`src/rtl/piano_pkg.sv`:
```
// Shared note definitions for the keyboard piano: note codes, pitch table,
// half-period arithmetic and the tone generator state encoding.
package piano_pkg;
  localparam int NOTE_W    = 4;
  localparam int CNT_W     = 18;
  localparam int NUM_NOTES = 13;

  localparam logic [NOTE_W-1:0] NOTE_SILENT = 4'd0;
  localparam logic [NOTE_W-1:0] NOTE_C4     = 4'd1;
  localparam logic [NOTE_W-1:0] NOTE_CS4    = 4'd2;
  localparam logic [NOTE_W-1:0] NOTE_D4     = 4'd3;
  localparam logic [NOTE_W-1:0] NOTE_DS4    = 4'd4;
  localparam logic [NOTE_W-1:0] NOTE_E4     = 4'd5;
  localparam logic [NOTE_W-1:0] NOTE_F4     = 4'd6;
  localparam logic [NOTE_W-1:0] NOTE_FS4    = 4'd7;
  localparam logic [NOTE_W-1:0] NOTE_G4     = 4'd8;
  localparam logic [NOTE_W-1:0] NOTE_GS4    = 4'd9;
  localparam logic [NOTE_W-1:0] NOTE_A4     = 4'd10;
  localparam logic [NOTE_W-1:0] NOTE_AS4    = 4'd11;
  localparam logic [NOTE_W-1:0] NOTE_B4     = 4'd12;
  localparam logic [NOTE_W-1:0] NOTE_C5     = 4'd13;

  // Pitch in centi-Hertz, C4 up to C5.
  localparam int unsigned FREQ_CHZ [NUM_NOTES] = '{
    26163, 27718, 29366, 31113, 32963, 34923, 36999,
    39200, 41530, 44000, 46616, 49388, 52325};

  typedef enum logic {IDLE, PLAY} state_e;

  function automatic bit is_note(input logic [NOTE_W-1:0] code);
    return (code >= NOTE_C4) && (code <= NOTE_C5);
  endfunction

  function automatic longint unsigned half_period_wide(input logic [NOTE_W-1:0] code,
                                                       input longint unsigned clk_hz);
    longint unsigned f;
    f = 64'd0;
    for (int i = 0; i < NUM_NOTES; i++)
      if (int'(code) == i + 1) f = 64'(FREQ_CHZ[i]);
    if (f == 64'd0) return 64'd0;
    return (clk_hz * 64'd100) / (64'd2 * f);
  endfunction

  function automatic logic [CNT_W-1:0] half_period(input logic [NOTE_W-1:0] code,
                                                   input longint unsigned clk_hz);
    return CNT_W'(half_period_wide(code, clk_hz));
  endfunction
endpackage

```
`src/rtl/note_period_lut.sv`:
```
// Note code to half-period lookup; every entry folds to a constant at elaboration.
module note_period_lut import piano_pkg::*; #(
  parameter int unsigned CLK_HZ = 50_000_000,
  parameter int          CNT_W  = 18,
  parameter int          NOTE_W = 4
) (
  input  logic [NOTE_W-1:0] note_code,
  output logic [CNT_W-1:0]  half_per
);
  logic [CNT_W-1:0] tbl [2**NOTE_W];

  for (genvar i = 0; i < 2**NOTE_W; i++) begin : g_tbl
    localparam longint unsigned HP = half_period_wide(NOTE_W'(i), 64'(CLK_HZ));
    assign tbl[i] = CNT_W'(HP);
  end

  assign half_per = tbl[note_code];
endmodule

```
`src/rtl/note_tone_gen.sv`:
```
// Square-wave tone generator: half-period counter with note changes deferred
// to the falling edge of the output so the waveform never glitches.
module note_tone_gen import piano_pkg::*; #(
  parameter int unsigned CLK_HZ = 50_000_000,
  parameter int          CNT_W  = 18,
  parameter int          NOTE_W = 4
) (
  input  logic              clk,
  input  logic              reset,
  input  logic              note_valid,
  input  logic [NOTE_W-1:0] note_code,
  output logic              note_ready,
  output logic              audio_out,
  output logic              playing,
  output logic [NOTE_W-1:0] cur_note
);
  // C4 is the lowest pitch, so it has the longest half-period.
  localparam longint unsigned MAX_HALF = half_period_wide(NOTE_C4, 64'(CLK_HZ));
  if (MAX_HALF >= (64'd1 << CNT_W)) begin : g_cnt_w_check
    $fatal(1, "CNT_W too narrow for the longest half-period at CLK_HZ");
  end

  state_e            state, state_n;
  logic [CNT_W-1:0]  cnt, cnt_n, half_per, half_per_n, lut_half;
  logic [NOTE_W-1:0] cur_note_n, pend_code, pend_code_n, lut_code;
  logic              audio_n, pend_valid, pend_valid_n, accept, boundary;

  assign note_ready = !pend_valid;
  assign playing    = (state == PLAY);
  assign accept     = note_valid && note_ready;
  assign boundary   = (cnt == half_per - CNT_W'(1));
  // IDLE starts straight from the request; PLAY only ever loads from pend.
  assign lut_code   = (state == IDLE) ? note_code : pend_code;

  note_period_lut #(.CLK_HZ(CLK_HZ), .CNT_W(CNT_W), .NOTE_W(NOTE_W)) u_lut (
    .note_code (lut_code),
    .half_per  (lut_half)
  );

  always_ff @(posedge clk or negedge reset) begin
    if (!reset) begin
      state      <= IDLE;
      cnt        <= '0;
      half_per   <= '0;
      audio_out  <= 1'b0;
      cur_note   <= '0;
      pend_valid <= 1'b0;
      pend_code  <= '0;
    end else begin
      state      <= state_n;
      cnt        <= cnt_n;
      half_per   <= half_per_n;
      audio_out  <= audio_n;
      cur_note   <= cur_note_n;
      pend_valid <= pend_valid_n;
      pend_code  <= pend_code_n;
    end
  end

  always_comb begin
    state_n      = state;
    cnt_n        = cnt;
    half_per_n   = half_per;
    audio_n      = audio_out;
    cur_note_n   = cur_note;
    pend_valid_n = pend_valid;
    pend_code_n  = pend_code;
    case (state)
      IDLE: begin
        if (accept && is_note(note_code)) begin
          state_n    = PLAY;
          cur_note_n = note_code;
          half_per_n = lut_half;
          cnt_n      = '0;
          audio_n    = 1'b1;
        end
      end
      PLAY: begin
        // An accept can never coincide with the pend clear below: it needs pend_valid low.
        if (accept) begin
          pend_valid_n = 1'b1;
          pend_code_n  = note_code;
        end
        if (boundary) begin
          cnt_n   = '0;
          audio_n = !audio_out;
          if (audio_out && pend_valid) begin
            pend_valid_n = 1'b0;
            pend_code_n  = '0;
            if (is_note(pend_code)) begin
              half_per_n = lut_half;
              cur_note_n = pend_code;
            end else begin
              state_n    = IDLE;
              audio_n    = 1'b0;
              cur_note_n = '0;
            end
          end
        end else begin
          cnt_n = cnt + CNT_W'(1);
        end
      end
      default: state_n = IDLE;
    endcase
  end
endmodule

```
`config.mk`:
```
export PLATFORM = asap7
export DESIGN_NAME = note_tone_gen
export DESIGN_NICKNAME = d
export VERILOG_FILES = /design/src/rtl/piano_pkg.sv /design/src/rtl/note_period_lut.sv /design/src/rtl/note_tone_gen.sv
export SDC_FILE = /design/constraint.sdc
export NUM_CORES = 1
export LEC_CHECK = 0
export ABC_AREA = 1
export BUFFER_PORTS_ARGS = -buffer_cell BUFx2_ASAP7_75t_R
export CAP_MARGIN = 5
export CORE_MARGIN = 1
export CORE_UTILIZATION = 50
export CORNER = BC
export DETAILED_ROUTE_END_ITERATION = 8
export PLACE_DENSITY = 0.66
export SYNTH_ARGS = -nofsm -noshare
export SYNTH_HDL_FRONTEND = slang
export SYNTH_HIERARCHICAL = 1
export SYNTH_MINIMUM_KEEP_SIZE = 0
export SYNTH_SLANG_ARGS = --single-unit
export TNS_END_PERCENT = 10
```
`constraint.sdc`:
```
# times in ps, capacitances in fF
create_clock -name clk -period 340 [get_ports clk]
set_input_delay 34 -clock clk [delete_from_list [all_inputs] [get_ports clk]]
set_output_delay 34 -clock clk [all_outputs]
set_load 2 [all_outputs]
```
* Word level (Yosys, flattened, before mapping) *
Memories as Yosys holds them, arrays and structs flattened.
Index checks and enable logic that the tools add are counted.

word-level totals
  output and inout bits = 7
  ROM bits = 288
  memories = 1
  logic and storage cells = 64
  input port bits = 7
  flip-flop bits (word level) = 47

operators by class
  add/sub/neg operators = 2
  mux-type cells = 32
  order comparisons = 5
  reduce and logical (&&, ||, !) cells = 10
  bitwise gates (word level) = 2
  equality and inequality tests = 5

memories
  name             depth  bits a word  rd ports  clocked after Yosys merged registers in  wr ports  RTL line               text
  (no name shown)  16     18           1         0                                        0         note_period_lut.sv:17  assign half_per = tbl[note_code];

operator list
  operator                                                                 number
  18-bit 2-to-1 mux                                                        8
  18-bit case mux with 2 select lines                                      2
  4-bit 2-to-1 mux                                                         8
  18-bit by 1-bit adder with 18-bit output, second input constant          1
  18-bit equality test                                                     1
  18-bit by 1-bit subtractor with 18-bit output, second input constant     1
  1-bit 2-to-1 mux                                                         11
  4-bit by 1-bit >= comparator with 1-bit output, second input constant    2
  4-bit <= comparator, second input constant                               2
  2-bit by 1-bit inequality test with 1-bit output, second input constant  4
  4-bit case mux with 2 select lines                                       1
  5-bit >= comparator, second input constant                               1
  1-bit logical AND                                                        5
  4-bit inverter with 5-bit output                                         1
  1-bit case mux with 2 select lines                                       2
  4-bit AND reduction                                                      1
  3-bit AND reduction                                                      1
  1-bit zero test                                                          2
  2-bit AND reduction                                                      1
  1-bit inverter                                                           1

* Depth between registers and ports, before layout *
Gate-level depths: netlist of the first run.

  word-level depth = 9
  depth in mapped cells = 17
  gate-level depth less buffers = 14

* By module *
Netlist of the first run, hierarchy kept.

modules (own cells, without submodules)
  module           seq. area each (µm²)  area an instance (µm²)  cells each  instances
  note_tone_gen    17.817                56.250                  410         1
  note_period_lut  0.000                 7.319                   68          1

* Worst setup path before layout of the first run *
OpenSTA, ideal clock, no wires.

  path kind = register to register
  start point = reg half_per[4]
  end point = reg half_per[7]
  library setup time = 15.0 ps
  cell stages (with the launch flop) = 15
  required time = 325.0 ps
  clock period less this slack = 294.9 ps
  buffers on the path = 2
  data arrival time = 280.0 ps
  setup slack = 45.1 ps
  cells stage by stage = DFFASRHQNx1 -> NAND2x1 -> NOR2x2 -> NAND2x2 -> NOR2x2 -> XOR2x2 -> XOR2x2 -> NAND2x1 -> NOR2x1 -> NAND3x2 -> AOI21x1 -> BUFx6f -> BUFx12f -> NAND2x2 -> NAND2x2

on the way
  word-level cells in the longest chain between the ends = 4

ends and longest elaborated chain
  element                                                     RTL line             text
  from (decl)                                                 note_tone_gen.sv:24  logic [CNT_W-1:0] cnt, cnt_n, half_per, half_per_n, lut_half;
  from (signal assigned)                                      note_tone_gen.sv:52  half_per <= half_per_n;
  18-bit by 1-bit subtractor with 18-bit output               note_tone_gen.sv:31  assign boundary = (cnt == half_per - CNT_W'(1));
  18-bit equality test                                        note_tone_gen.sv:31
  2-bit by 1-bit inequality test with 1-bit output (no line)  -
  4-bit AND reduction (no line)                               -

Every way passes these cells.
A chain may end at the register's enable or synchronous reset.

* Worst setup path in the final report of the first run *
  start point = reg half_per[0]
  end point = reg half_per[9]

Same word-level chain as after synthesis.

==> impl.org, run 1 <==
** Worst setup path
- Critical Path End Type :: register
- Reg-to-reg slack, setup :: ~22 ps
- Crit-path max FO :: 9
- At the worst endpoint, the required time is between 300 and 400 ps.
- For the worst flop-to-flop path, the logic depth is 14.
- The worst setup path is launched from a register.
- Setup CP Type :: register to register
- At the worst endpoint, the arrival time is roughly 350 ps.

** Hold path
- HP Class :: input pin to register
- Along the worst hold path, the cell count comes to 3.

** Clock network
- H-tree depth reported by CTS :: 2
- Number of setup buffers added after CTS :: 0
- TritonCTS built the clock tree.
- # clock sinks :: 47
- CTS Buffer Depth :: 2
- In this run, post-CTS hold repair placed 0 buffers.
- Clock insertion delay at the later pin of the skew report :: ~45 ps
- Clock-pin slew was measured on the worst setup and hold paths at ~21 ps.
- Root buffer cell :: BUFx4_ASAP7_75t_R
- Post-CTS resize count :: 0
- Inserted Clock Buffers :: 5

** STA
- The worst path in the final design needs a cycle of 318.2 ps, including I/O delays and setup.
- Number of hold-slack violations in the final timing report :: 0
- Final count of negative-setup-slack endpoints :: 0
- Derived from the worst setup path, the maximum achievable clock frequency is between 3000 and 4000 MHz.
- Final-report max-slew violation count :: 0
- The worst path meets setup with around 22 ps of slack.
- For the pin with the worst max-slew slack, the measured transition is between 150 and 200 ps.
- Post-route clock skew :: 3.524 ps
- Setup repair after global routing missed its margin :: no
- In the final timing run, aggregate negative setup slack is 0 ps.
- Relative slew margins :: about half
- Final clock period utilization by the worst path :: ~94%

** Final layout
- The final layout contains approximately 540 nets.
- Fillcell total :: 690
- Total area of multi-input combinational cells :: between 30 and 40 um^2
- In the final layout, the share of cells above drive strength 1 is 27.29%.
- Antenna Diode Count :: 0
- From synthesis to final layout, the design area changed by 7.178%.
- Summing all flip-flop and latch instances after layout gives 17.82 um^2.

** Logic synthesis
- The most used flip-flop cell after synthesis is DFFASRHQNx1_ASAP7_75t_R.
- In the post-synthesis netlist, the cell with the most instances is NAND2x1_ASAP7_75t_R.
- The synthesized netlist devotes 10.62% of its cell area to XOR and XNOR gates.
- Compound-gate portion of the synthesized area :: between 20% and 30%
- Of the total synthesized cell area, the portion taken by full adders, half adders and majority gates is 0%.
- Summing the sequential cell areas from Yosys gives between 20% and 30% of the chip area.
- The synthesized netlist devotes a little under a third of its cell area to simple gates.
- Netlist area before placement :: ~64 um^2
- Synth top area share :: ~28%
- Mapped Avg Cell Area :: 0.1330 um^2
- Yosys cell types :: 36
- Dominant combinational cell family by area after synthesis :: simple AND/OR/NAND/NOR gates
- Number of register bits inferred by synthesis :: 47
- The largest total area in the synthesized netlist belongs to DFFASRHQNx1_ASAP7_75t_R.
- In the synthesized netlist the async set-or-reset flop fraction comes to 100.0%.
- Most area-consuming cells after synthesis :: DFFASRHQNx1_ASAP7_75t_R (28%), NAND2x1_ASAP7_75t_R (10%), OAI21x1_ASAP7_75t_R (8.3%)
- Gate count after technology mapping :: around 480
- Syn. warnings :: 33
- Most common library cells after synthesis :: NAND2x1_ASAP7_75t_R (73), INVx1_ASAP7_75t_R (58), DFFASRHQNx1_ASAP7_75t_R (47)

** Route
- The first routing iteration left 59 violations.
- After detailed routing, the wire length on M2 is 426 um.
- Summing over every cut layer, the via total after detailed routing is approximately 3900.
- In the detailed route, the total length drawn on M4 is between 40 and 50 um.
- Total Routed Length :: 1.018 mm
- Number of detailed-routing iterations run before antenna repair :: 2
- Post-detailed-route DRC marker count :: 0
- Final ANT Viol Nets :: 0
- Summed over all nets, wire length on M3 after detailed routing comes to 526 um.
- Per-cell routed wire length :: approximately 1.6 um
- Using the TritonRoute via totals, the vias-per-cell ratio works out to 6.347.

** Placement
- Once detailed placement completed, the half-perimeter wirelength came to between 800 and 900 um.
- Quantity of I/O buffers inserted on ports :: 13
- Final estimated routing congestion in global placement :: 0.5398
- Placement Setup Slack :: roughly 29 ps

** Status
- The flow ran to the end, and the final reports show no timing, DRC or antenna violations.

** Pwr
- In this run the power density over the cells is 13890 nW/um^2.
- Standby leakage power :: roughly 38 nW
- IR analysis of the VDD net gives a maximum drop of between 8 and 9 mV.

** GRT
- Number of global-route vias before repair :: between 3000 and 4000
- Overall overflow remaining after global route :: 0
- Entering global routing, the biggest net connects 48 pins.
- Total Routing Usage GR :: roughly 7.6%
- The first global-routing pass estimated roughly 1.8 mm of wire.

** Floorplanning
- Std cell rows :: 41
- 14 I/O pins were placed.
- X dimension of the die :: 13.28 um
- Vert. Die Dim :: approximately 13 um
- Standard cell core area :: ~120 um^2
- Total die area :: between 150 and 200 um^2
- Initial cell density of the core :: about half

** Run
- Max_cap viols :: 0
[cell usage in the layout, fill, tap and decap left out]
master | Yosys | layout
NAND2x1_ASAP7_75t_R | 73 | 73
XOR2x2_ASAP7_75t_R | 31 | 31
NAND2x2_ASAP7_75t_R | 31 | 31
DFFASRHQNx1_ASAP7_75t_R | 47 | 47
AND2x2_ASAP7_75t_R | 11 | 11
NAND3x1_ASAP7_75t_R | 10 | 10
INVx5_ASAP7_75t_R | 1 | 1
TIEHIx1_ASAP7_75t_R | 1 | 47
OAI22x1_ASAP7_75t_R | 20 | 20
OR4x1_ASAP7_75t_R | 3 | 3
OA21x2_ASAP7_75t_R | 10 | 10
NOR2x2_ASAP7_75t_R | 10 | 10
INVx2_ASAP7_75t_R | 4 | 4
OAI21x1_ASAP7_75t_R | 45 | 45
AOI22x1_ASAP7_75t_R | 1 | 1
INVx3_ASAP7_75t_R | 2 | 2
NOR3x1_ASAP7_75t_R | 2 | 2
AO21x1_ASAP7_75t_R | 21 | 21
NOR2x1_ASAP7_75t_R | 37 | 37
BUFx4_ASAP7_75t_R | 1 | 5
XOR2x1_ASAP7_75t_R | 1 | 1
XNOR2x2_ASAP7_75t_R | 10 | 10
INVx1_ASAP7_75t_R | 58 | 58
TIELOx1_ASAP7_75t_R | 1 | 1
AOI211x1_ASAP7_75t_R | 1 | 1
BUFx6f_ASAP7_75t_R | 7 | 2
AND4x1_ASAP7_75t_R | 1 | 1
NAND3x2_ASAP7_75t_R | 1 | 1
AOI21x1_ASAP7_75t_R | 14 | 14
AND3x1_ASAP7_75t_R | 5 | 5
BUFx12_ASAP7_75t_R | 0 | 1
BUFx2_ASAP7_75t_R | 7 | 14
OR2x2_ASAP7_75t_R | 1 | 1
AO22x1_ASAP7_75t_R | 2 | 2
INVx4_ASAP7_75t_R | 0 | 1
BUFx3_ASAP7_75t_R | 2 | 11
[critical path, cell delays in order, from the launching register on]
cell and delay (ps):
DFFASRHQNx1_ASAP7_75t_R 56, NAND2x2_ASAP7_75t_R 16, NOR2x2_ASAP7_75t_R 22, NAND2x2_ASAP7_75t_R 27, NOR2x2_ASAP7_75t_R 17, XOR2x2_ASAP7_75t_R 27
XOR2x2_ASAP7_75t_R 20, INVx1_ASAP7_75t_R 8, NOR2x1_ASAP7_75t_R 9, NAND2x1_ASAP7_75t_R 9, OAI21x1_ASAP7_75t_R 13, NAND2x2_ASAP7_75t_R 25
BUFx3_ASAP7_75t_R 25, OAI21x1_ASAP7_75t_R 12, NAND2x2_ASAP7_75t_R 11
[kinds of logic after synthesis]
family / Yosys count
xor+xnor: 42
simple gates: 185
flops: 47
other cells: 2
buf+inv: 88
compound gates: 114
[worst paths after layout]
check / startpoint / endpoint
worst min register to register: pend_code[3] / pend_code[3]
worst max register to register: half_per[0] / half_per[9]
max in group asynchronous: reset / pend_code[2]
worst min-delay path: note_valid / pend_valid
min in group asynchronous: reset / cnt[11]
worst max-delay path: half_per[0] / half_per[9]
[report_power, final]
group          internal, mW  switching [mW]
clock                0.0608          0.0700
sequential            0.190          0.0440
combinational         0.250           0.332
total                 0.501           0.446
[routing by layer]
layer	share of wire, %	vias up	GRT usage, %
M7	0	-	0
M6	0	0	0
M5	1.8	0	1.763
M4	4.5	16	1.790
M3	52	118	15.61
M2	42	2212	17.96
M1	-	1570	-
[area by class of cell]
cell class / count / share of cell area (%)
clock buffers: 7 / 1.198
flip-flops and latches: 47 / 26.15
inverters: 65 / 4.430
tie cells: 48 / 3.082
well taps: 82 / 3.510
repair buffers: 26 / 3.231
multi-input cells: 341 / 58.27
clock inverters: 1 / 0.1284
[per-stage QoR]
stage	hold WS, ps	power [mW]	util (%)	cell area (um^2)	instances
3_5_place_dp	41.44	0.8230	54.07	67.23	609
4_1_cts	11.09	0.9524	54.80	68.13	617
5_1_grt	9.835	0.9878	54.80	68.13	617
2_1_floorplan	17.10	0.7961	-	65.58	524
6_report	12.68	0.9465	54.80	68.13	617
3_3_place_gp	41.49	0.8178	54.07	67.23	609
[sequential cells by signal (all words and copies together), names as in the netlist]
| signal | cells |
|---|---|
| pend_code | 4 |
| pend_valid | 1 |
| audio_out | 1 |
| half_per | 18 |
| playing | 1 |
| cur_note | 4 |
| cnt | 18 |
No activity file was read; power rests on OpenSTA's default activity.
==> inputs of run 2 (changes only) <==
--- a/config.mk
+++ b/config.mk
@@ -15,7 +15,5 @@
 export PLACE_DENSITY = 0.66
 export SYNTH_ARGS = -nofsm -noshare
 export SYNTH_HDL_FRONTEND = slang
-export SYNTH_HIERARCHICAL = 1
-export SYNTH_MINIMUM_KEEP_SIZE = 0
 export SYNTH_SLANG_ARGS = --single-unit
 export TNS_END_PERCENT = 10
==> impl.org, run 2 <==
** Status
- Run status: complete, no violations (unchanged).

** Clock network
- CTS Hold Buffers Added :: 0 (unchanged)
- The clock root buffer master is BUFx4_ASAP7_75t_R (unchanged).
- CTS tree :: built (unchanged)
- The clock-pin slew reported for the worst setup and hold paths after clock tree synthesis came to 21 ps (about the same).
- The number of H-tree branching levels came to 2 (unchanged).
- Clock insertion delay at the later pin of the skew report :: 44 ps (was 45 ps)
- Number of setup buffers added after CTS :: 0 (unchanged)
- # clock sinks :: 46 (was 47)
- The maximum buffer depth of the clock tree was 2 (unchanged).
- The number of buffers created by CTS came to 5 (unchanged).
- Post-CTS resize count :: 0 (unchanged)

** Worst setup path
- Beginning of the worst register-to-register path :: half_per[0] (unchanged)
- The worst setup path category is register to register (unchanged).
- The capturing element of the worst setup path is half_per[14] (was half_per[9]).
- The startpoint type of the worst setup path was a register (unchanged).
- Critical Path RT :: 371 ps (was 370 ps)
- Reg-to-reg slack, setup :: 23 ps (was 22 ps)
- The data arrival time of the critical path is 348 ps (about the same).
- Timing startpoint of the critical path :: half_per[0] (unchanged)
- Reg-to-reg endpoint :: half_per[14] (was half_per[9])
- The worst-path maximum fanout came to 25 (was 9).
- The type of element capturing the critical path is a register (unchanged).
- R2R cell count :: 14 (unchanged)

** Final layout
- Fillcell total :: 657 (was 690)
- Fraction of final layout cells with drive strength greater than 1 :: 24.30% (was 27.29%)
- The register with the most flip-flops in the final layout is cnt.
- The register with the most flip-flops in the layout has 18 of them.
- The signed area change from the synthesized netlist to the final layout was 8.016% (was 7.178%).
- The utilization after layout came to 55.49% (was 54.80%).
- Biggest registers after layout: cnt: 18 flops, half_per: 17 flops (was cnt: 18 flops, half_per: 18 flops).
- The commonest non-fill, non-tap cell in the layout is INVx1_ASAP7_75t_R (was NAND2x1_ASAP7_75t_R).
- The antenna cell count was 0 (unchanged).
- Final cell area excluding filler cells :: 62.48 um^2 (was 68.13 um^2)
- The number of nets in the layout was 504 (was 541).
- Area of all sequential standard cells :: 17.44 um^2 (was 17.82 um^2)
- Commonest cells after routing, fill and taps aside: INVx1_ASAP7_75t_R (64), NAND2x1_ASAP7_75t_R (54), DFFASRHQNx1_ASAP7_75t_R (46), TIEHIx1_ASAP7_75t_R (46), NOR2x1_ASAP7_75t_R (42) (was NAND2x1_ASAP7_75t_R (73), INVx1_ASAP7_75t_R (58), DFFASRHQNx1_ASAP7_75t_R (47), TIEHIx1_ASAP7_75t_R (47), OAI21x1_ASAP7_75t_R (45)).
- Total area of multi-input combinational cells :: 35.21 um^2 (was 39.70 um^2)

** GRT
- Total Routing Usage GR :: 7.240% (was 7.616%)
- Number of global-route vias before repair :: 3372 (was 3685)
- Largest net degree at the start of global routing :: 47 (was 48)
- The global routing usage on M3 came to 15.25% (was 15.61%).
- The layer carrying the most global-route usage was M2 (unchanged).
- The fraction of M2 tracks used by global routing was 17.10% (was 17.96%).
- The global-route M4 utilization is 1.457% (was 1.790%).
- First-pass GRT wire length :: 1.561 mm (was 1.762 mm)
- The total congestion overflow after global routing came to 0 (unchanged).

** Route
- The via count came to 3648 (was 3916).
- Post-detailed-route DRC marker count :: 0 (unchanged)
- Total Routed Length :: 932 um (was 1.018 mm)
- The number of iterations in the first detailed-routing pass is 2 (unchanged).
- Wire length on M2 :: 396 um (was 426 um)
- The remaining number of nets flagged by the antenna check after routing is 0 (unchanged).
- The M4 wirelength from detailed routing came to 40 um (was 46 um).
- Post-detailed-route via-to-cell ratio :: 6.333 (was 6.347)
- M3 routed wirelength :: 482 um (was 526 um)
- Number of DRC markers in iteration 0 :: 31 (was 59)
- Per-cell routed wire length :: 1.618 um (was 1.650 um)

** STA
- Setup repair after global routing missed its margin :: no (unchanged)
- The slew of the pin with the lowest slew margin is 165.1 ps (was 162.5 ps).
- The accumulated negative setup slack is 0 ps (unchanged).
- The final worst clock skew is 3.729 ps (was 3.524 ps).
- The ratio of final minimum period to clock period came to 93.28% (was 93.59%).
- Final-report max-slew violation count :: 0 (unchanged)
- Final count of negative-setup-slack endpoints :: 0 (unchanged)
- The upper clock frequency limit came to 3153 MHz (was 3143 MHz).
- The final critical path time including I/O delays and setup is 317.2 ps (was 318.2 ps).
- The normalized max-slew margin was 48.40% (was 49.23%).
- The number of hold violations in the final report is 0 (unchanged).

** Logic synthesis
- Cell with the most instances after synthesis :: INVx1_ASAP7_75t_R (was NAND2x1_ASAP7_75t_R)
- The cell count after synthesis was 444 (was 478).
- Syn. warnings :: 1 (was 33)
- Mapped Avg Cell Area :: 0.1303 um^2 (was 0.1330 um^2)
- Most common library cells after synthesis: INVx1_ASAP7_75t_R (64), NAND2x1_ASAP7_75t_R (54), DFFASRHQNx1_ASAP7_75t_R (46) (was NAND2x1_ASAP7_75t_R (73), INVx1_ASAP7_75t_R (58), DFFASRHQNx1_ASAP7_75t_R (47)).
- Cell taking the most area after synthesis :: DFFASRHQNx1_ASAP7_75t_R (unchanged)
- Most area-consuming cells after synthesis: DFFASRHQNx1_ASAP7_75t_R (30%), NAND2x1_ASAP7_75t_R (8.2%), OAI21x1_ASAP7_75t_R (7.7%) (was DFFASRHQNx1_ASAP7_75t_R (28%), NAND2x1_ASAP7_75t_R (10%), OAI21x1_ASAP7_75t_R (8.3%)).
- The post-synthesis instance area is 57.84 um^2 (was 63.57 um^2).
- The portion of synthesized cell area occupied by the leading cell type was 30.15% (was 28.03%).
- Yosys cell types :: 34 (was 36)
- The most used flip-flop cell after synthesis is DFFASRHQNx1_ASAP7_75t_R (unchanged).
- Async S/R FF share, synth :: 100.0% (unchanged)
- The part of the Yosys area used for sequential elements came to 30.15% (was 28.03%).
- The synthesized flop and latch total came to 46 (was 47).

** Placement
- Standard cell area after detailed placement :: 61.73 um^2 (was 67.23 um^2)
- Final estimated routing congestion in global placement :: 0.5300 (was 0.5398)
- Quantity of I/O buffers inserted on ports :: 13 (unchanged)
- The HPWL after detailed placement was 718.9 um (was 831.8 um).

** Hold path
- Launch instance of the worst min-delay path :: note_valid (unchanged)
- The worst min-delay path category is input pin to register (unchanged).

** Pwr
- The areal power density over the cells was 4537 nW/um^2 (was 13890 nW/um^2).
- Overall power consumption :: 0.2835 mW (was 0.9465 mW)
- Largest vdd supply drop :: 2.473 mV (was 8.265 mV)
- Standby leakage power :: 39.56 nW (was 38.40 nW)

** Floorplanning
- IO Pins :: 14 (unchanged)
- Standard cell core area :: 112.6 um^2 (was 124.3 um^2)
- The row count was 39 (was 41).
- Total die area :: 162.7 um^2 (was 176.2 um^2)
- The die height came to 12.76 um (was 13.28 um).
- X dimension of the die :: 12.76 um (was 13.28 um)
- Initial cell density of the core :: 51.37% (was 51.13%)

** Run
- Max_cap viols :: 0 (unchanged)
## run 2: cell type report
cell class	instances	share of cell area (%)
clock buffers	6	0.9335
clock inverters	2	0.2567
inverters	68	4.854
multi-input cells	309	56.36
flip-flops and latches	46	27.91
well taps	78	3.641
tie cells	46	3.221
repair buffers	21	2.824
## run 2: routing by layer
layer,vias up,part of all wire [%]
M1,1469,-
M2,2058,42
M3,103,52
M4,18,4.3
M5,0,1.4
M6,0,0
M7,-,0
## run 2: worst min path at each step
| stage | cells after the start | end |
|---|---|---|
| after floorplan | 0 | audio_out |
| after global placement | 1 | cnt[2] |
| after detailed placement | 1 | cnt[2] |
| after CTS | 3 | pend_valid |
| after global routing | 3 | pend_valid |
| final | 3 | pend_valid |
## run 2: cell families (layout without fill, tap and decap cells)
group | count (synthesis) | in the layout | synth area share (%)
other cells | 1 | 46 | 0.07562
flops | 46 | 46 | 30.15
simple gates | 163 | 163 | 29.64
buf+inv | 88 | 97 | 8.898
xor+xnor | 34 | 34 | 9.453
compound gates | 112 | 112 | 21.78
## run 2: power breakdown
part | switching (mW) | internal [mW]
Combinational | 0.0246 | 0.0117
Clock | 0.0705 | 0.0427
Sequential | 0 | 0.134
## run 2: metrics by stage
stage	setup WS [ps]	std cells	hold WS [ps]
after floorplan	55.66	489	17.10
after global placement	31.31	568	43.78
after detailed placement	28.88	568	44.08
after CTS	26.83	576	6.627
after global routing	14.33	576	5.229
final	22.83	576	7.085
## run 2: critical path: stages (launching register included)
cell                     delay, ps
DFFASRHQNx1_ASAP7_75t_R         63
NAND2x2_ASAP7_75t_R             26
NOR2x2_ASAP7_75t_R              20
NAND2x2_ASAP7_75t_R             16
NOR2x1_ASAP7_75t_R              17
NAND2x1_ASAP7_75t_R             11
XOR2x2_ASAP7_75t_R              22
NAND2x2_ASAP7_75t_R             10
INVx2_ASAP7_75t_R                8
NAND3x2_ASAP7_75t_R             12
NOR2x2_ASAP7_75t_R              10
AOI21x1_ASAP7_75t_R             10
BUFx3_ASAP7_75t_R               38
OAI21x1_ASAP7_75t_R             17
NAND2x2_ASAP7_75t_R             11
==> inputs of run 3 (changes only) <==
--- a/config.mk
+++ b/config.mk
@@ -5,7 +5,6 @@
 export SDC_FILE = /design/constraint.sdc
 export NUM_CORES = 1
 export LEC_CHECK = 0
-export ABC_AREA = 1
 export BUFFER_PORTS_ARGS = -buffer_cell BUFx2_ASAP7_75t_R
 export CAP_MARGIN = 5
 export CORE_MARGIN = 1
==> impl.org, run 3 <==
** Worst setup path
- The register-to-register setup slack came to 22 ps (was 23 ps).
- Crit path capture :: cur_note[2] (was half_per[14])
- The startpoint type of the worst setup path is a register (unchanged).
- Dominant cell type by count on the critical path :: OR5x1_ASAP7_75t_R (was NAND2x2_ASAP7_75t_R)
- Reg-to-reg endpoint :: cur_note[2] (was half_per[14])
- The launch point of the critical path is half_per[3] (was half_per[0]).
- The type of element capturing the critical path is a register (unchanged).
- Data arrival, critical path :: 347 ps (was 348 ps)
- Critical Path RT :: 369 ps (was 371 ps)
- The cell type of the slowest stage on the worst timing path is DFFASRHQNx1_ASAP7_75t_R (unchanged).
- The number of cells traversed by the worst register-to-register path is 8 (was 14).
- The reg-to-reg critical path startpoint is half_per[3] (was half_per[0]).
- Crit-path max FO :: 21 (was 25)
- The buffers plus inverters on the worst setup path came to 1 (was 2).
- List of cells traversed by the critical path :: AND5x2 > XNOR2x2 > AO21x1 > OR5x1 > OR5x1 > BUFx6f > AOI21x1 > AO32x1 (was NAND2x2 > NOR2x2 > NAND2x2 > NOR2x1 > NAND2x1 > XOR2x2 > NAND2x2 > INVx2 > NAND3x2 > NOR2x2 > AOI21x1 > BUFx3 > OAI21x1 > NAND2x2)
- Cell count along the critical path :: 8 (was 14)
- Largest delay share family, worst path :: simple AND/OR/NAND/NOR gates (unchanged)
- Largest stage delay on the critical path :: 58 ps (was 63 ps)
- The worst setup path category was register to register (unchanged).

** Logic synthesis
- Number of register bits inferred by synthesis :: 46 (unchanged)
- The area fraction in compound gates after synthesis came to 29.06% (was 21.78%).
- Predominant post-synthesis flop cell :: DFFASRHQNx1_ASAP7_75t_R (unchanged)
- The simple-gate area share of the yosys netlist was 24.98% (was 29.64%).
- Async S/R FF share, synth :: 100.0% (unchanged)
- Cell taking the most area after synthesis :: DFFASRHQNx1_ASAP7_75t_R (unchanged)
- Netlist area before placement :: 54.69 um^2 (was 57.84 um^2)
- Mapped Avg Cell Area :: 0.1350 um^2 (was 0.1303 um^2)
- The part of the Yosys area used for sequential elements is 31.88% (was 30.15%).
- Syn. warnings :: 1 (unchanged)
- The most used standard cell by instance count after synthesis was DFFASRHQNx1_ASAP7_75t_R (was INVx1_ASAP7_75t_R).
- Most common library cells after synthesis :: DFFASRHQNx1_ASAP7_75t_R (46), AO21x1_ASAP7_75t_R (42), INVx1_ASAP7_75t_R (39) (was INVx1_ASAP7_75t_R (64), NAND2x1_ASAP7_75t_R (54), DFFASRHQNx1_ASAP7_75t_R (46))
- The portion of synthesized cell area occupied by the leading cell type came to 31.88% (was 30.15%).
- The cell count after synthesis is 405 (was 444).
- Dominant combinational cell family by area after synthesis :: compound AO/OA/AOI/OAI gates (was simple AND/OR/NAND/NOR gates)
- The adder-cell share of the synthesized area is 0% (unchanged).
- The share of the synthesized netlist area taken by xor and xnor gates came to 6.452% (was 9.453%).
- The number of library cell types mapped by synthesis is 37 (was 34).
- Most area-consuming cells after synthesis :: DFFASRHQNx1_ASAP7_75t_R (32%), AO21x1_ASAP7_75t_R (6.7%), AOI211x1_ASAP7_75t_R (5.4%) (was DFFASRHQNx1_ASAP7_75t_R (30%), NAND2x1_ASAP7_75t_R (8.2%), OAI21x1_ASAP7_75t_R (7.7%))

** GRT
- The wire length of the first global-routing pass was 1.732 mm (was 1.561 mm).
- The total routing usage reported by global routing came to 8.662% (was 7.240%).
- Number of global-route vias before repair :: 3547 (was 3372)
- Overall overflow remaining after global route :: 0 (unchanged)
- Largest net degree at the start of global routing :: 47 (unchanged)

** Status
- Run status :: complete, no violations (unchanged)

** Route
- The number of DRC markers after the initial detailed-route iteration is 199 (was 31).
- Post-detailed-route via-to-cell ratio :: 7.485 (was 6.333)
- Number of detailed-routing iterations run before antenna repair :: 3 (was 2)
- Final ANT Viol Nets :: 0 (unchanged)
- The routed wire length was 1.050 mm (was 932 um).
- Per-cell routed wire length :: 1.981 um (was 1.618 um)
- The via count came to 3967 (was 3648).
- Post-detailed-route DRC marker count :: 0 (unchanged)

** Final layout
- Antenna Diode Count :: 0 (unchanged)
- Flip-flop count of the largest register, all copies and words added :: 18 (unchanged)
- Fraction of final layout cells with drive strength greater than 1 :: 27.09% (was 24.30%)
- Area Overhead vs Synth :: 8.184% (was 8.016%)
- Number of nets in the final layout :: 460 (was 504)
- The fill cell instance count of the final layout was 603 (was 657).
- Register ranked first by flip-flop count :: cnt (unchanged)
- Biggest registers after layout: cnt: 18 flops, half_per: 17 flops (unchanged).
- The sequential cell area is 17.44 um^2 (unchanged).
- Final core occ :: 55.33% (was 55.49%)
- Total area of multi-input combinational cells :: 33.08 um^2 (was 35.21 um^2)
- Commonest cells after routing, fill and taps aside :: DFFASRHQNx1_ASAP7_75t_R (46), TIEHIx1_ASAP7_75t_R (46), AO21x1_ASAP7_75t_R (42) (was INVx1_ASAP7_75t_R (64), NAND2x1_ASAP7_75t_R (54), DFFASRHQNx1_ASAP7_75t_R (46), TIEHIx1_ASAP7_75t_R (46), NOR2x1_ASAP7_75t_R (42))

** Floorplanning
- The row count is 38 (was 39).
- Initial cell density of the core :: 51.15% (was 51.37%)
- Standard cell core area :: 106.9 um^2 (was 112.6 um^2)
- Vert. Die Dim :: 12.46 um (was 12.76 um)
- Total die area :: 155.2 um^2 (was 162.7 um^2)
- X dimension of the die :: 12.46 um (was 12.76 um)
- IO Pins :: 14 (unchanged)

** Hold path
- The worst min-delay path category is input pin to register (unchanged).

** Placement
- The final weighted congestion in routability-driven placement came to 0.6372 (was 0.5300).
- Quantity of I/O buffers inserted on ports :: 13 (unchanged)
- The HPWL after detailed placement is 778.2 um (was 718.9 um).

** STA
- The number of hold violations in the final report is 0 (unchanged).
- The number of pins with negative max-slew slack in the final report came to 0 (unchanged).
- Relative slew margins :: 51.94% (was 48.40%)
- Post-route clock skew :: 5.631 ps (was 3.729 ps)
- Setup repair after global routing missed its margin: no (unchanged).
- The upper clock frequency limit is 3147 MHz (was 3153 MHz).
- Final clock period utilization by the worst path :: 93.47% (was 93.28%)
- Post-layout min period :: 317.8 ps (was 317.2 ps)
- The slew of the pin with the lowest slew margin came to 153.8 ps (was 165.1 ps).
- Post-Route Setup TNS :: 0 ps (unchanged)
- The setup-violating endpoint count in the final report is 0 (unchanged).

** Clock network
- The number of resized instances in the post-cts repair step came to 0 (unchanged).
- Number of setup buffers added after CTS :: 0 (unchanged)
- The CTS sink count is 46 (unchanged).
- The maximum buffer depth of the clock tree came to 2 (unchanged).
- The later-pin clock latency in the skew report was 44 ps (about the same).
- The number of H-tree branching levels was 2 (unchanged).
- The clock root buffer master is BUFx2_ASAP7_75t_R (was BUFx4_ASAP7_75t_R).
- CTS tree :: built (unchanged)
- The number of hold-repair buffers added at the cts stage was 0 (unchanged).
- The clock-pin slew reported for the worst setup and hold paths after clock tree synthesis came to 36 ps (was 21 ps).
- The number of buffers created by CTS is 5 (unchanged).

** Pwr
- The relative contribution of combinational cells to total power was 4.6% (was 12.8%).
- Share of total power consumed by net switching :: 32.53% (was 33.54%)
- Fraction of power consumed by the clock network :: 46.1% (was 39.9%)
- The areal power density over the cells is 4278 nW/um^2 (was 4537 nW/um^2).
- Seq pwr share :: 49.3% (was 47.3%)
- Standby leakage power :: 34.99 nW (was 39.56 nW)
- The worst voltage drop across the vdd grid was 1.761 mV (was 2.473 mV).
- The switching component of the power was 0.08232 mW (was 0.09508 mW).
- The internal power component is 0.1707 mW (was 0.1883 mW).

** Run
- Max_cap viols :: 0 (unchanged)
[run 3: logic make-up (layout without fill, tap and decap cells)]
kind of cell	after synthesis	after routing
buffers and inverters	66	70
other	1	46
AOI/OAI and AO/OA	133	133
DFF	46	46
and+or+nand+nor	137	137
xor gates and xnor gates	22	22
[run 3: how the worst min path moves through the flow]
| stage | startpoint | endpoint | slack [ps] | cells after the start |
|---|---|---|---|---|
| 6_report | note_valid | pend_valid | 10 | 3 |
| 5_1_grt | note_valid | pend_valid | 8 | 3 |
| 4_1_cts | note_valid | pend_valid | 9 | 3 |
| 3_5_place_dp | half_per[4] | half_per[4] | 46 | 1 |
| 3_3_place_gp | half_per[4] | half_per[4] | 45 | 1 |
| 2_1_floorplan | reset | audio_out | 17 | 0 |
[run 3: stage by stage]
step	total power, mW	worst slack (ps)	hold slack (ps)	cells	instance area [um^2]
2_1_floorplan	0.1338	46.69	17.10	450	56.66
3_3_place_gp	0.1404	35.61	45.03	522	58.39
3_5_place_dp	0.1404	33.55	45.67	522	58.39
4_1_cts	0.2552	25.19	8.707	530	59.17
5_1_grt	0.2617	17.06	7.670	530	59.17
6_report	0.2531	22.22	10.29	530	59.17
[run 3: cell type report]
| class | instances | share of cell area [%] |
|---|---|---|
| multi-input cells | 292 | 55.91 |
| flip-flops and latches | 46 | 29.47 |
| well taps | 76 | 3.746 |
| tie cells | 46 | 3.401 |
| repair buffers | 23 | 3.277 |
| inverters | 39 | 2.883 |
| clock buffers | 6 | 1.010 |
| clock inverters | 2 | 0.2957 |
[run 3: metal layers]
| layer | routed length [um] | vias up | GRT usage (%) |
|---|---|---|---|
| M1 | - | 1522 | - |
| M2 | 428 | 2258 | 21.26 |
| M3 | 533 | 174 | 17.59 |
| M4 | 75 | 13 | 1.806 |
| M5 | 12 | 0 | 1.570 |
| M6 | 0 | 0 | 0 |
| M7 | 0 | - | 0 |
[run 3: power by group through the flow]
stage / sequential, mW / clock, mW / combinational, mW
final: 0.125 / 0.117 / 0.0118
after CTS: 0.125 / 0.119 / 0.0116
after global placement: 0.129 / 0 / 0.0115
after detailed placement: 0.129 / 0 / 0.0116
after floorplan: 0.129 / 0 / 0.00504
after global routing: 0.125 / 0.124 / 0.0127
[run 3: worst register-to-register path, stage delays in order (launching register included)]
cell and delay (ps):
DFFASRHQNx1_ASAP7_75t_R 58, AND5x2_ASAP7_75t_R 50, XNOR2x2_ASAP7_75t_R 31, AO21x1_ASAP7_75t_R 17
OR5x1_ASAP7_75t_R 33, OR5x1_ASAP7_75t_R 39, BUFx6f_ASAP7_75t_R 24, AOI21x1_ASAP7_75t_R 24
AO32x1_ASAP7_75t_R 26
